`src/rtl/key_pkg.sv`:
```
// Shared types and helpers for the push-button conditioning path.
package key_pkg;

  typedef enum logic [1:0] {K_UP, K_ARM_DOWN, K_DOWN, K_ARM_UP} key_state_t;

  localparam int unsigned CLK_HZ = 50_000_000;

  function automatic int unsigned ms_to_cycles(input int unsigned ms);
    return (CLK_HZ / 1000) * ms;
  endfunction

endpackage

```
`src/rtl/key_channel.sv`:
```
// One push-button channel: synchroniser, debounce FSM, auto-repeat timer and
// registered level/strobe outputs.
module key_channel
  import key_pkg::*;
#(
  parameter int SYNC_STAGES     = 2,
  parameter int DEBOUNCE_CYCLES = 4,
  parameter int REPEAT_DELAY    = 10,
  parameter int REPEAT_PERIOD   = 3
) (
  input  logic clk,
  input  logic rst,
  input  logic key,
  output logic pressed,
  output logic press_pulse,
  output logic release_pulse,
  output logic repeat_pulse
);

  localparam int CNT_W   = (DEBOUNCE_CYCLES > 1) ? $clog2(DEBOUNCE_CYCLES) : 1;
  localparam int REP_MAX = (REPEAT_DELAY > REPEAT_PERIOD) ? REPEAT_DELAY : REPEAT_PERIOD;
  localparam int REP_W   = $clog2(REP_MAX + 1);
  localparam bit REP_EN  = (REPEAT_DELAY > 0);

  localparam logic [CNT_W-1:0] CNT_LAST   = CNT_W'(DEBOUNCE_CYCLES - 1);
  localparam logic [REP_W-1:0] DELAY_LAST = REP_W'(REPEAT_DELAY - 1);
  localparam logic [REP_W-1:0] PER_LAST   = REP_W'(REPEAT_PERIOD - 1);

  logic [SYNC_STAGES-1:0] sync;
  logic                   key_s;
  key_state_t             state, state_next;
  logic [CNT_W-1:0]       cnt, cnt_next;
  logic [REP_W-1:0]       rep_cnt, rep_cnt_next;
  logic                   rep_first, rep_first_next;
  logic                   rep_due;
  logic                   pressed_next, press_next, release_next, repeat_next;

  // KEY is active-low, so a low synchronised level means the button is held.
  assign key_s = ~sync[SYNC_STAGES-1];

  always_ff @(posedge clk or posedge rst) begin
    if (rst) begin
      sync          <= '1;
      state         <= K_UP;
      cnt           <= '0;
      rep_cnt       <= '0;
      rep_first     <= 1'b1;
      pressed       <= 1'b0;
      press_pulse   <= 1'b0;
      release_pulse <= 1'b0;
      repeat_pulse  <= 1'b0;
    end else begin
      sync          <= {sync[SYNC_STAGES-2:0], key};
      state         <= state_next;
      cnt           <= cnt_next;
      rep_cnt       <= rep_cnt_next;
      rep_first     <= rep_first_next;
      pressed       <= pressed_next;
      press_pulse   <= press_next;
      release_pulse <= release_next;
      repeat_pulse  <= repeat_next;
    end
  end

  always_comb begin
    state_next     = state;
    cnt_next       = cnt;
    rep_cnt_next   = rep_cnt;
    rep_first_next = rep_first;
    pressed_next   = pressed;
    press_next     = 1'b0;
    release_next   = 1'b0;
    repeat_next    = 1'b0;
    rep_due        = REP_EN && (rep_first ? (rep_cnt == DELAY_LAST) : (rep_cnt == PER_LAST));

    // The first repeat waits REPEAT_DELAY, later ones REPEAT_PERIOD; the
    // counter reloads on each hit, so it never exceeds its reload value.
    if (REP_EN && (state == K_DOWN || state == K_ARM_UP)) begin
      if (rep_due) begin
        repeat_next    = 1'b1;
        rep_cnt_next   = '0;
        rep_first_next = 1'b0;
      end else begin
        rep_cnt_next = rep_cnt + 1'b1;
      end
    end

    case (state)
      K_UP: begin
        if (key_s) begin
          state_next = K_ARM_DOWN;
          cnt_next   = '0;
        end
      end
      K_ARM_DOWN: begin
        if (!key_s) begin
          state_next = K_UP;
        end else if (cnt == CNT_LAST) begin
          state_next     = K_DOWN;
          press_next     = 1'b1;
          pressed_next   = 1'b1;
          rep_cnt_next   = '0;
          rep_first_next = 1'b1;
        end else begin
          cnt_next = cnt + 1'b1;
        end
      end
      K_DOWN: begin
        if (!key_s) begin
          state_next = K_ARM_UP;
          cnt_next   = '0;
        end
      end
      K_ARM_UP: begin
        if (key_s) begin
          state_next = K_DOWN;
        end else if (cnt == CNT_LAST) begin
          // An accepted release suppresses a repeat due in the same cycle.
          state_next   = K_UP;
          release_next = 1'b1;
          pressed_next = 1'b0;
          repeat_next  = 1'b0;
        end else begin
          cnt_next = cnt + 1'b1;
        end
      end
      default: state_next = K_UP;
    endcase
  end

endmodule

```
`src/rtl/key_conditioner.sv`:
```
// Conditions the raw active-low buttons into debounced levels and strobes,
// one fully independent channel per key.
module key_conditioner
  import key_pkg::*;
#(
  parameter int NUM_KEYS        = 4,
  parameter int SYNC_STAGES     = 2,
  parameter int DEBOUNCE_CYCLES = int'(ms_to_cycles(20)),
  parameter int REPEAT_DELAY    = int'(ms_to_cycles(500)),
  parameter int REPEAT_PERIOD   = int'(ms_to_cycles(100))
) (
  input  logic                CLOCK_50,
  input  logic                reset,
  input  logic [NUM_KEYS-1:0] KEY,
  output logic [NUM_KEYS-1:0] pressed,
  output logic [NUM_KEYS-1:0] press_pulse,
  output logic [NUM_KEYS-1:0] release_pulse,
  output logic [NUM_KEYS-1:0] repeat_pulse
);

  for (genvar i = 0; i < NUM_KEYS; i++) begin : g_chan
    key_channel #(
      .SYNC_STAGES    (SYNC_STAGES),
      .DEBOUNCE_CYCLES(DEBOUNCE_CYCLES),
      .REPEAT_DELAY   (REPEAT_DELAY),
      .REPEAT_PERIOD  (REPEAT_PERIOD)
    ) u_chan (
      .clk          (CLOCK_50),
      .rst          (reset),
      .key          (KEY[i]),
      .pressed      (pressed[i]),
      .press_pulse  (press_pulse[i]),
      .release_pulse(release_pulse[i]),
      .repeat_pulse (repeat_pulse[i])
    );
  end

endmodule

```
`config.mk`:
```
export PLATFORM = asap7
export DESIGN_NAME = key_conditioner
export DESIGN_NICKNAME = d
export VERILOG_FILES = /design/src/rtl/key_pkg.sv /design/src/rtl/key_channel.sv /design/src/rtl/key_conditioner.sv
export SDC_FILE = /design/constraint.sdc
export NUM_CORES = 1
export LEC_CHECK = 0
export BUFFER_PORTS_ARGS = -buffer_cell BUFx4_ASAP7_75t_R
export CORE_AREA = 1.2 1.2 27.4 27.6
export CORNER = WC
export DETAILED_ROUTE_END_ITERATION = 16
export DIE_AREA = 0 0 28.6 28.8
export MAX_ROUTING_LAYER = M5
export SYNTH_ARGS = -nofsm -noshare
export SYNTH_HDL_FRONTEND = slang
export SYNTH_HIERARCHICAL = 1
export SYNTH_MINIMUM_KEEP_SIZE = 0
export SYNTH_SLANG_ARGS = --single-unit
```
`constraint.sdc`:
```
# times in ps, capacitances in fF
create_clock -name CLOCK_50 -period 750 [get_ports CLOCK_50]
set_input_delay 37.5 -clock CLOCK_50 [delete_from_list [all_inputs] [get_ports CLOCK_50]]
set_output_delay 37.5 -clock CLOCK_50 [all_outputs]
set_load 0.5 [all_outputs]
```
======== Word-level counts from Yosys, hierarchy flattened ========
Index checks and enable logic that the tools add are counted.
cells by class
  reductions and logical operators ........ 24
  order comparisons ....................... 0
  mux-type cells .......................... 156
  $mul .................................... 0
  divide/modulo/power cells ............... 0
  $add $sub $neg .......................... 8
  equal/unequal tests ..................... 56
  shift-type cells ........................ 0
  bitwise gates (word level) .............. 0
operator list
  operator                 count
  $mux W25                 20
  $mux W20                 20
  $pmux W20 S4             4
  $add A25 B1 Y25 const B  4
  $eq A25 B23 Y1 const B   4
  $eq A25 B25 Y1 const B   4
  $add A20 B1 Y20 const B  4
  $eq A20 B20 Y1 const B   4
  $mux W1                  80
  $mux W2                  24
  $pmux W2 S4              4
  $reduce_and A4 Y1        8
  $ne A2 B1 Y1 const B     12
  $ne A2 B2 Y1 const B     12
  $reduce_and A5 Y1        4
  $eq A2 B2 Y1 const B     8
  $ne A3 B1 Y1 const B     4
  $ne A3 B3 Y1 const B     4
  $eq A2 B1 Y1 const B     4
  $logic_not A2 Y1         4
  $pmux W1 S2              4
  $reduce_bool A2 Y1       4
  $logic_or A1 B1 Y1       4
word-level totals
  bits in registers ....................... 216
  memory bits (writable) .................. 0
  ROM bits ................................ 0
  word-level logic and storage cells ...... 280
  bits in latches ......................... 0
  output and inout bits ................... 16
  input bits .............................. 6
  memories ................................ 0

======== Depth between registers and ports, before layout ========
Gate-level depths: netlist (run 1).
  word-level depth ........................ 7
  depth in mapped cells ................... 10
  gate-level depth less buffers ........... 6

======== Hierarchy ========
Netlist (run 1), hierarchy kept.
modules (own cells, without submodules)
  module                              area each (µm²)  seq. area each (µm²)  times used  cells each
  key_channel (g_chan[0].u_chan ...)  42.559           20.470                3           288
  key_channel (g_chan[3].u_chan)      41.524           20.470                1           273

======== Worst setup path after synthesis (run 1) ========
No wires, ideal clock.
  path type ............................... reg-to-reg
  start point ............................. register g_chan[0].u_chan.state[1]
  end point ............................... register g_chan[0].u_chan.rep_cnt[13]
  cell stages (with the launch flop) ...... 8
  arrival ................................. 484.6 ps
  required time ........................... 717.6 ps
  period minus slack after synthesis ...... 517.0 ps
  library setup time ...................... 32.4 ps
  buffers on the path ..................... 2
  slack ................................... 233.0 ps
  cells stage by stage .................... DFFASRHQNx1 > BUFx6f > OR5x2 > OR5x1 > OR4x2 > OAI21x1 > OA211x2 > BUFx6f
on the way
  word-level cells in the longest chain between the ends .. 6
  elaborated cells on any way between the ends .. 8
  classes of those cells .................. eq/ne: 3; mux: 4; reduce/logical: 1
ends and longest elaborated chain
  what                                   RTL line           RTL
  start: declaration                     key_channel.sv:31  key_state_t state, state_next;
  start signal: assignment               key_channel.sv:54  state <= state_next;
  $eq A2 B2 Y1                           key_channel.sv:78  if (REP_EN && (state == K_DOWN || state == K_ARM_UP)) begin
  $logic_or A1 B1 Y1                     key_channel.sv:78
  $mux W25                               key_channel.sv:78
  $mux W25                               key_channel.sv:98  end else if (cnt == CNT_LAST) begin
  $mux W25                               key_channel.sv:96  if (!key_s) begin
  $mux W25 (*)                           key_channel.sv:88  case (state)
  net g_chan[0].u_chan.rep_cnt_next[13]  key_channel.sv:33  logic [REP_W-1:0] rep_cnt, rep_cnt_next;
  end signal: assignment                 key_channel.sv:56  rep_cnt <= rep_cnt_next;
  end: declaration                       key_channel.sv:33
The timed path passes the listed nets; every way through them passes the cells marked *.
A chain may end at the register's enable or synchronous reset.

======== Worst setup path after layout (run 1) ========
  start point ............................. register g_chan[1].u_chan.cnt[1]
  end point ............................... register g_chan[1].u_chan.cnt[16]
on the way
  word-level cells in the longest chain between the ends .. 4
  elaborated cells on any way between the ends .. 6
  classes of those cells .................. add/sub: 1; eq/ne: 1; mux: 4
ends and longest elaborated chain
  what                                               RTL line                               RTL
  start: declaration                                 key_channel.sv:32                      logic [CNT_W-1:0] cnt, cnt_next;
  start signal: assignment                           key_channel.sv:55                      cnt <= cnt_next;
  $add A20 B1 Y20 or $eq A20 B20 Y1 (tied branches)  --
  $mux W20 (*)                                       key_channel.sv:98, key_channel.sv:117
  $mux W20 (on tied branches)                        key_channel.sv:115, key_channel.sv:96
  $pmux W20 S4 (*)                                   key_channel.sv:88
Every way passes the cells marked *; elsewhere a longest branch is shown, timed or not. The select of a mux whose other input is x is not followed.

==> run metrics, run 1 <==
FF+latch count, synth=216; most frequent cell after synthesis=DFFASRHQNx1; Clock Latency Late Sink=121 ps; sequence of cells on the critical path=OR4x1 > NOR2x1 > AO32x1 > INVx3 > NAND2x1 > AND3x1; Tcrit/Tclk final=80.91%; top-area cell type share of the netlist area=48.39%; Vias=10650; first-pass GRT wire length=4.662 mm; Via density=6.729; post-CTS setup buffers=0; Synth Warn #=36; Routed WL per cell=1.795 um; register area share after synthesis=48.39%; # port buffers=21; Power Density=2166 nW/um^2; number of diodes=0; Total Die Area=823.7 um^2; LEAKAGE=1.919 uW; fillcell total=2953; synth top area cells=DFFASRHQNx1, OAI21x1, AND3x1; status=completed; Core Box Area=684.5 um^2; Compound-Gate Fraction of Synth Area=11.51%; clk buf depth=3; Total Wirelength=2.839 mm; Worst setup EP type=register; WHS=7.988 ps; drt first-iter violations=290; largest family of logic cells by synthesized area=simple AND/OR/NAND/NOR gates; hold_buf cts=13; CP max FO=14; cells on worst reg2reg path=6; Congestion Overflow GR=0; critical path's largest stage delay=118 ps; synth cell count leaders=DFFASRHQNx1, INVx1, AND3x1, NAND2x1, OR3x1; clock sink count=216; htree depth=1; cell area after synthesis=169.2 um^2; maxcap violations=0; post-synthesis xor/xnor area fraction=4.265%; Num CTS Buffers=15; detailed-routing wirelength on M2=1.255 mm; post-route minimum period=606.8 ps; Ports=22; Primary FF master, synth=DFFASRHQNx1; WP buf/inv=1; syn avg cell area=0.1488 um^2; layout cell share with drive strength beyond 1=21.28%; post-route setup TNS=0 ps; final-report setup violation count=0; CTS root buffer=BUFx8; WP data required=833 ps; vias in the first global route=9716; Syn Inst Count=1137; Worst R2R Setup Slack=143 ps; adder-cell share of the synthesized area=0%; Crit-path slowest cell=AO32x1; startpoint types=register; WS Path Type=register to register; die width=28.60 um; Synth async-reset ratio=100.0%; simple logic cell fraction of the synthesized area=29.25%; initial core utilization=24.72%; Clock Pin Slew Worst Setup and Hold Paths=22 ps; Layout Nets=1336; DRC=0; CP delay by family, top=simple AND/OR/NAND/NOR gates; worst hold-check path type=primary input to asynchronous set/reset pin; first drt pass iteration count=4; max-slew violation count=0; Total GRT Usage=5.277%; Hold Vio Cnt, Final=0; RSZ-0062 raised after global routing=false; antenna viol nets, final=0; VDD IR max=1061 uV; Clock Skew=10.81 ps; Syn-to-layout area delta=11.56%; WP data arrival=690 ps; dominant cell type by area after synthesis=DFFASRHQNx1; WP depth=6; GP Congestion=0.5895; Cell Rows=97; normalized max-slew margin=27.15%; CTS tree=built; Cell variety after synth=36; post-CTS sizing=0; HPWL Detailed=1.991 mm; M4 Wirelength=144 um; M3 WL=1.391 mm; fmax=1648 MHz; die extent in y=28.80 um; largest net degree at the start of global routing=36; Tightest Pin Transition=233.1 ps
-- final timing paths --
| check | start | end |
|---|---|---|
| max | g_chan[1].u_chan/cnt[1] | g_chan[1].u_chan/cnt[16] |
| max reg2reg | g_chan[1].u_chan/cnt[1] | g_chan[1].u_chan/cnt[16] |
| min | reset | g_chan[3].u_chan/rep_cnt[22] |
| min in group CLOCK_50 | KEY[3] | g_chan[3].u_chan/sync[0] |
| max in group asynchronous | reset | g_chan[0].u_chan/rep_first |
| min reg2reg | g_chan[0].u_chan/sync[0] | g_chan[0].u_chan/sync[1] |
-- routing by layer --
metal  vias to the layer above  track usage [%]  part of all wire, %
M1                        4094                -                    -
M2                        6180            10.01                   44
M3                         341            8.166                   49
M4                          31           0.9369                  5.1
M5                           0           0.6174                  1.7
M6                           0                -                    0
M7                           -                -                    0
-- report_power, final --
group / switching (uW) / internal [uW] / total (uW)
logic: 18.5 / 6.88 / 26.8
clock network: 96.6 / 125 / 222
registers: 5.21 / 155 / 160
total: 120 / 286 / 409
-- stage by stage --
| step | instance area, um^2 | cells | power, uW | utilization, % | worst slack, ps |
|---|---|---|---|---|---|
| finish | 188.8 | 1582 | 408.8 | 27.58 | 143.2 |
| global route | 188.8 | 1582 | 425.4 | 27.58 | 116.8 |
| CTS | 188.8 | 1582 | 414.5 | 27.58 | 139.2 |
| detailed placement | 181.8 | 1543 | 189.7 | 26.56 | 146.8 |
| global placement | 181.8 | 1543 | 189.3 | 26.56 | 153.5 |
| floorplan | 178.5 | 1349 | 187.8 | - | 233.0 |
-- worst reg2reg max path, delay by kind of cell, from the launching register on --
| family | cells | stage delay (ps) |
|---|---|---|
| buf+inv | 1 | 50 |
| flops | 1 | 116 |
| compound gates | 1 | 118 |
| simple gates | 4 | 286 |
-- final cells by class --
cell class              instances  area [um^2]  area share [%]
clock inverters                 3       0.3353          0.1777
well taps                     243        7.086           3.754
tie cells                     216        9.448           5.005
flip-flops and latches        216        81.88           43.38
multi-input cells             740        76.20           40.37
inverters                     102        4.651           2.464
clock buffers                  23        5.686           3.013
repair buffers                 39        3.470           1.838
-- registers in the layout (all words and copies together) (netlist names) --
name / count
g_chan.u_chan/repeat_pulse: 4
g_chan.u_chan/sync: 8
g_chan.u_chan/state: 8
g_chan.u_chan/cnt: 80
g_chan.u_chan/release_pulse: 4
g_chan.u_chan/press_pulse: 4
g_chan.u_chan/rep_first: 4
g_chan.u_chan/pressed: 4
g_chan.u_chan/rep_cnt: 100
-- cells by family after synthesis --
family | after synthesis
AO/OA/AOI/OAI | 169
buffers and inverters | 177
XOR/XNOR | 45
AND/OR/NAND/NOR | 526
flip-flops | 216
other | 4
-- cells in the final DEF, fill, tap and decap left out, drive strengths merged --
cell,n
AND2,46
NOR3,9
XOR2,31
AO21,17
AND4,16
OAI22,12
AO31,1
AO32,3
NAND2,89
OA21,27
TIEHI,216
OR2,46
OR4,73
AND5,12
AOI21,3
DFFASRHQN,216
AO22,1
INV,105
OR3,78
NOR2,35
NAND3,4
OAI21,71
AND3,98
BUF,62
OA22,3
AOI221,1
XNOR2,14
OR5,20
OA211,30
Power figures use the tool's default switching activity.
==> inputs of run 2 (changes only) <==
==> constraint.sdc (replaced) <==
# times in ps, capacitances in fF
create_clock -name CLOCK_50 -period 510 [get_ports CLOCK_50]
set_input_delay 25.5 -clock CLOCK_50 [delete_from_list [all_inputs] [get_ports CLOCK_50]]
set_output_delay 25.5 -clock CLOCK_50 [all_outputs]
set_load 0.5 [all_outputs]
==> run metrics, run 2 (synthesis gave the netlist of run 1 again) <==
status=completed; Power Density=3171 nW/um^2 (+46%); WP data required=592 ps (-241 ps); antenna viol nets, final=0 (unchanged); Total Wirelength=3.001 mm (+5.7%); RSZ-0062 raised after global routing=false; Total Die Area=823.7 um^2 (unchanged); largest net degree at the start of global routing=46 (+28%); Clock Pin Slew Worst Setup and Hold Paths=21 ps (-2 ps); layout cell share with drive strength beyond 1=28.09% (+6.8 points); Congestion Overflow GR=0 (unchanged); Tcrit/Tclk final=96.99% (+16 points); Clock Skew=11.72 ps (+0.9120 ps); die extent in y=28.80 um (unchanged); Layout Nets=1459 (+9.2%); detailed-routing wirelength on M2=1.282 mm (+2.2%); number of diodes=0 (unchanged); normalized max-slew margin=25.62% (-1.5 points); fmax=2022 MHz (+23%); M3 WL=1.498 mm (+7.7%); PnR Total Power=630.9 uW (+54%); max reg flops=100 (unchanged); htree depth=1 (unchanged); CP max FO=8 (-6); worst hold-check path type=primary input to asynchronous set/reset pin; startpoint types=register; most frequent cells in the layout=DFFASRHQNx1, TIEHIx1, BUFx2; Vias=11200 (+5.2%); Non-Filler Instances=1706 (+7.8%); Total GRT Usage=5.665% (+0.39 points); WP data arrival=577 ps (-113 ps); LEAKAGE=2.118 uW (+10%); vias in the first global route=10500 (+8.0%); Top Layer Used=M5; initial core utilization=24.72% (unchanged); maxcap violations=0 (unchanged); post-route setup TNS=0 ps (unchanged); post-route minimum period=494.7 ps (-112.2 ps); Reg with most FFs=g_chan.u_chan/rep_cnt; WS Path Type=register to register; Core Box Area=684.5 um^2 (unchanged); first drt pass iteration count=4 (unchanged); Ports=22 (unchanged); Flop pwr share=36.7% (-2.6 points); # port buffers=21 (unchanged); clock sink count=216 (unchanged); critical path's largest stage delay=108 ps (-9 ps); placed instance area=190.6 um^2 (+4.8%); first-pass GRT wire length=5.019 mm (+7.7%); Worst setup EP type=register; number of cells after detailed placement=1661 (+7.6%); P_int=444.9 uW (+55%); M4 Wirelength=162 um (+13%); Largest regs=g_chan.u_chan/rep_cnt: 100 flops, g_chan.u_chan/cnt: 80 flops; CP most frequent cell=OR4x1; Comb pwr share=7.7% (+1.2 points); HPWL Detailed=2.159 mm (+8.5%); Crit-path slowest cell=DFFASRHQNx1; net switching power=183.9 uW (+53%); max-slew violation count=0 (unchanged); final instance area=199.0 um^2 (+5.4%); drt first-iter violations=270 (-6.9%); die width=28.60 um (unchanged); GP Congestion=0.5936 (+0.70%); Syn-to-layout area delta=17.60%; Via density=6.564 (-2.5%); clock share of power=55.6% (+1.4 points); CTS root buffer=BUFx8; sw frac=29.15% (-0.30 points); Routed WL per cell=1.759 um (-2.0%); Cell Rows=97 (unchanged); Tightest Pin Transition=238.0 ps (+4.896 ps); CTS tree=built; DRC=0 (unchanged); final-report setup violation count=0 (unchanged); Clock Latency Late Sink=121 ps (about the same); Hold Vio Cnt, Final=0 (unchanged); sequence of cells on the critical path=OR4x1 > OR4x1 > OR4x1 > XOR2x2 > AND2x2; Num CTS Buffers=16 (+1); clk buf depth=3 (unchanged); VDD IR max=2363 uV (+120%)
## run 2: cell types whose count changed in the layout (fill, tap and decap cells not counted), moves of 2 or more
cell / before / now
NAND2x1: 89 / 87
BUFx2: 19 / 135
BUFx6f: 0 / 2
BUFx3: 1 / 3
NAND2x2: 0 / 2
BUFx16f: 12 / 14
## run 2: worst paths after layout
check / startpoint / endpoint / slack [ps] / depth (start not counted)
worst max-delay path: g_chan[2].u_chan/cnt[2] / g_chan[2].u_chan/cnt[17] / 15 / 5
worst min-delay path: reset / g_chan[1].u_chan/cnt[5] / 2 / 3
worst max register to register: g_chan[2].u_chan/cnt[2] / g_chan[2].u_chan/cnt[17] / 15 / 5
worst min register to register: g_chan[0].u_chan/sync[0] / g_chan[0].u_chan/sync[1] / 57 / 1
max in group asynchronous: reset / g_chan[3].u_chan/cnt[15] / 324 / 4
min in group CLOCK_50: KEY[2] / g_chan[2].u_chan/sync[0] / 23 / 5
## run 2: per-layer routing
metal | up-vias | GRT usage (%)
M2 | 6476 | 10.70
M6 | 0 | -
M5 | 0 | 0.7380
M4 | 30 | 0.8631
M1 | 4341 | -
M3 | 351 | 8.859
M7 | - | -
## run 2: cell type report
class | count | area, um^2
Clock buffer | 24 | 6.255
Clock inverter | 4 | 0.7873
Fill cell | 3009 | 485.5
Inverter | 102 | 4.636
Multi-Input combinational cell | 740 | 76.31
Sequential cell | 216 | 81.88
Tap cell | 243 | 7.086
Tie cell | 216 | 9.448
Timing Repair Buffer | 161 | 12.58
## run 2: worst max-delay path, delay by kind of cell (launching register included)
family | cells | cell delay, ps
flops | 1 | 108
simple gates | 4 | 290
xor+xnor | 1 | 57
## run 2: power groups by stage
| stage | logic (uW) | clock network (uW) | registers [uW] |
|---|---|---|---|
| floorplan | 37.1 | 0 | 238 |
| global placement | 45.9 | 0 | 236 |
| detailed placement | 46.5 | 0 | 236 |
| CTS | 48.3 | 358 | 231 |
| global route | 52.1 | 371 | 232 |
| finish | 48.6 | 351 | 231 |
## run 2: per-stage QoR
stage	worst slack (ps)	util (%)	hold slack, ps
final	15.34	29.07	1.555
after global routing	0.9991	29.07	8.065
after CTS	14.15	29.05	5.877
after detailed placement	20.02	27.84	44.09
after global placement	26.22	27.84	44.30
after floorplan	-6.823	-	6.643
## run 2: timing repair
item,in CTS,in global routing
hold buffers,17,0
setup endpoints to repair,0,4
endpoints found under the hold margin,122,0
resized for setup,0,2
setup buffers,0,0
==> inputs of run 3 (changes only) <==
==> constraint.sdc (replaced) <==
# times in ps, capacitances in fF
create_clock -name CLOCK_50 -period 480 [get_ports CLOCK_50]
set_input_delay 96 -clock CLOCK_50 [delete_from_list [all_inputs] [get_ports CLOCK_50]]
set_output_delay 96 -clock CLOCK_50 [all_outputs]
set_load 0.5 [all_outputs]
==> run metrics, run 3 (synthesis gave the netlist of run 1 again) <==
status=completed; Non-Filler Instances=1751 (+2.6%); Worst setup EP type=register; max reg flops=100 (unchanged); LEAKAGE=2.209 uW (+4.3%); area of the multi-input gates=76.95 um^2 (+0.84%); RSZ-0062 raised after global routing=true; Tcrit/Tclk final=98.74% (+1.8 points); Total Die Area=823.7 um^2 (unchanged); sequence of cells on the critical path=OR5x2 > OR3x1 > BUFx6f > OR4x1 > XNOR2x2 > AND2x2; detailed-routing wirelength on M2=1.280 mm (-0.16%); startpoint types=register; first drt pass iteration count=4 (unchanged); drt first-iter violations=268 (-0.74%); vias in the first global route=10820 (+3.1%); die extent in y=28.80 um (unchanged); Total GRT Usage=5.805% (+0.14 points); Power Density=3094 nW/um^2 (-2.4%); WP buf/inv=1 (+1); critical path's largest stage delay=95 ps (-14 ps); CTS root buffer=BUFx8; Total Wirelength=3.123 mm (+4.1%); WP data arrival=562 ps (-15 ps); WS Path Type=register to register; CP delay by family, top=simple AND/OR/NAND/NOR gates; post-route minimum period=474.0 ps (-20.69 ps); Final Util=29.55% (+0.48 points); first-pass GRT wire length=5.130 mm (+2.2%); Cell Rows=97 (unchanged); die width=28.60 um (unchanged); Tightest Pin Transition=183.4 ps (-54.63 ps); M3 WL=1.634 mm (+9.1%); htree depth=1 (unchanged); max-slew violation count=0 (unchanged); # port buffers=21 (unchanged); Core Box Area=684.5 um^2 (unchanged); largest net degree at the start of global routing=38 (-17%); CTS tree=built; WHS=12.60 ps (+11.05 ps); Vias=11580 (+3.4%); CP max FO=4 (-4); Clock Pin Slew Worst Setup and Hold Paths=23 ps (+3 ps); VDD IR max=1850 uV (-22%); Num CTS Buffers=15 (-1); Worst R2R Setup Slack=6 ps (-9 ps); Ports=22 (unchanged); Largest regs=g_chan.u_chan/rep_cnt: 100 flops, g_chan.u_chan/cnt: 80 flops; layout cell share with drive strength beyond 1=30.31% (+2.2 points); Reg with most FFs=g_chan.u_chan/rep_cnt; Via density=6.613 (+0.74%); Clock Skew=12.79 ps (+1.072 ps); final-report setup violation count=0 (unchanged); initial core utilization=24.72% (unchanged); worst hold-check path type=primary input to register; M4 Wirelength=147 um (-9.3%); Hold Vio Cnt, Final=0 (unchanged); number of diodes=0 (unchanged); Congestion Overflow GR=0 (unchanged); fmax=2110 MHz (+4.4%); number of cells after detailed placement=1705 (+2.6%); Syn-to-layout area delta=19.53%; clock sink count=216 (unchanged); WP data required=568 ps (-24 ps); antenna viol nets, final=0 (unchanged); Crit-path slowest cell=OR5x2; Routed WL per cell=1.784 um (+1.4%); Register Area=81.88 um^2 (unchanged); fillcell total=3068 (+2.0%); GP Congestion=0.5927 (-0.15%); maxcap violations=0 (unchanged); Clock Latency Late Sink=122 ps (about the same); DRC=0 (unchanged); HPWL Detailed=2.286 mm (+5.9%); most frequent cells in the layout=DFFASRHQNx1, TIEHIx1, BUFx2; clk buf depth=3 (unchanged); Layout Nets=1507 (+3.3%); normalized max-slew margin=42.69% (+17 points)
## run 3: cell types whose count changed in the layout (fill, tap and decap cells not counted), moves of 3 or more
cell	change
BUFx10	-3
INVx4	+4
INVx3	-5
BUFx3	+8
BUFx6f	+9
NAND2x2	+3
BUFx2	+30
## run 3: stage by stage
step	cell area, um^2	setup WS (ps)	total power, uW	TNS (ps)
floorplan	179.1	-36.82	293.3	-398.9
global placement	194.5	10.85	301.2	0
CTS	200.3	0.4643	631.7	0
detailed placement	194.5	8.665	301.9	0
global route	202.2	-1.934	649.4	-1.934
finish	202.2	6.028	625.8	0
## run 3: report_power, final
group          internal [uW]  leakage (uW)  total [uW]  switching [uW]
Combinational           14.7          1.69        52.4            36.0
Sequential               242         0.398         246            3.17
Clock                    180         0.116         328             147
Total                    437          2.21         626             186
## run 3: final cells by class
class / instances / area share, %
Inverter: 102 / 2.314
Clock inverter: 2 / 0.1153
Tap cell: 243 / 3.504
Timing Repair Buffer: 206 / 8.226
Clock buffer: 22 / 2.631
Multi-Input combinational cell: 744 / 38.05
Sequential cell: 216 / 40.49
Tie cell: 216 / 4.672
## run 3: worst register-to-register path, stage delays in order, from the launching register on
cell and delay (ps):
DFFASRHQNx1 94, OR5x2 95, OR3x1 60, BUFx6f 36, OR4x1 77, XNOR2x2 52
AND2x2 29
## run 3: final timing paths
kind                                             start                           end  cells past startpoint
setup / recovery           g_chan[2].u_chan/rep_cnt[2]  g_chan[2].u_chan/rep_cnt[23]                      6
hold / removal                                  KEY[3]      g_chan[3].u_chan/sync[0]                      2
setup reg to reg           g_chan[2].u_chan/rep_cnt[2]  g_chan[2].u_chan/rep_cnt[23]                      6
hold reg to reg               g_chan[2].u_chan/sync[0]      g_chan[2].u_chan/sync[1]                      1
max in group asynchronous                        reset       g_chan[0].u_chan/cnt[0]                      3
min in group asynchronous                        reset   g_chan[3].u_chan/rep_cnt[4]                      2
## run 3: metal layers
layer	vias to the layer above	part of all wire, %	GRT usage [%]
M4	46	4.7	0.7800
M7	-	0	-
M3	379	52	9.524
M1	4442	-	-
M2	6712	41	10.53
M6	0	0	-
M5	0	1.9	0.7573
## run 3: what timing repair did
item,in CTS,in global routing
setup buffers,0,14
setup endpoints to repair,0,35
hold buffers,4,0
hold endpoints to repair,4,0
resized for setup,0,7
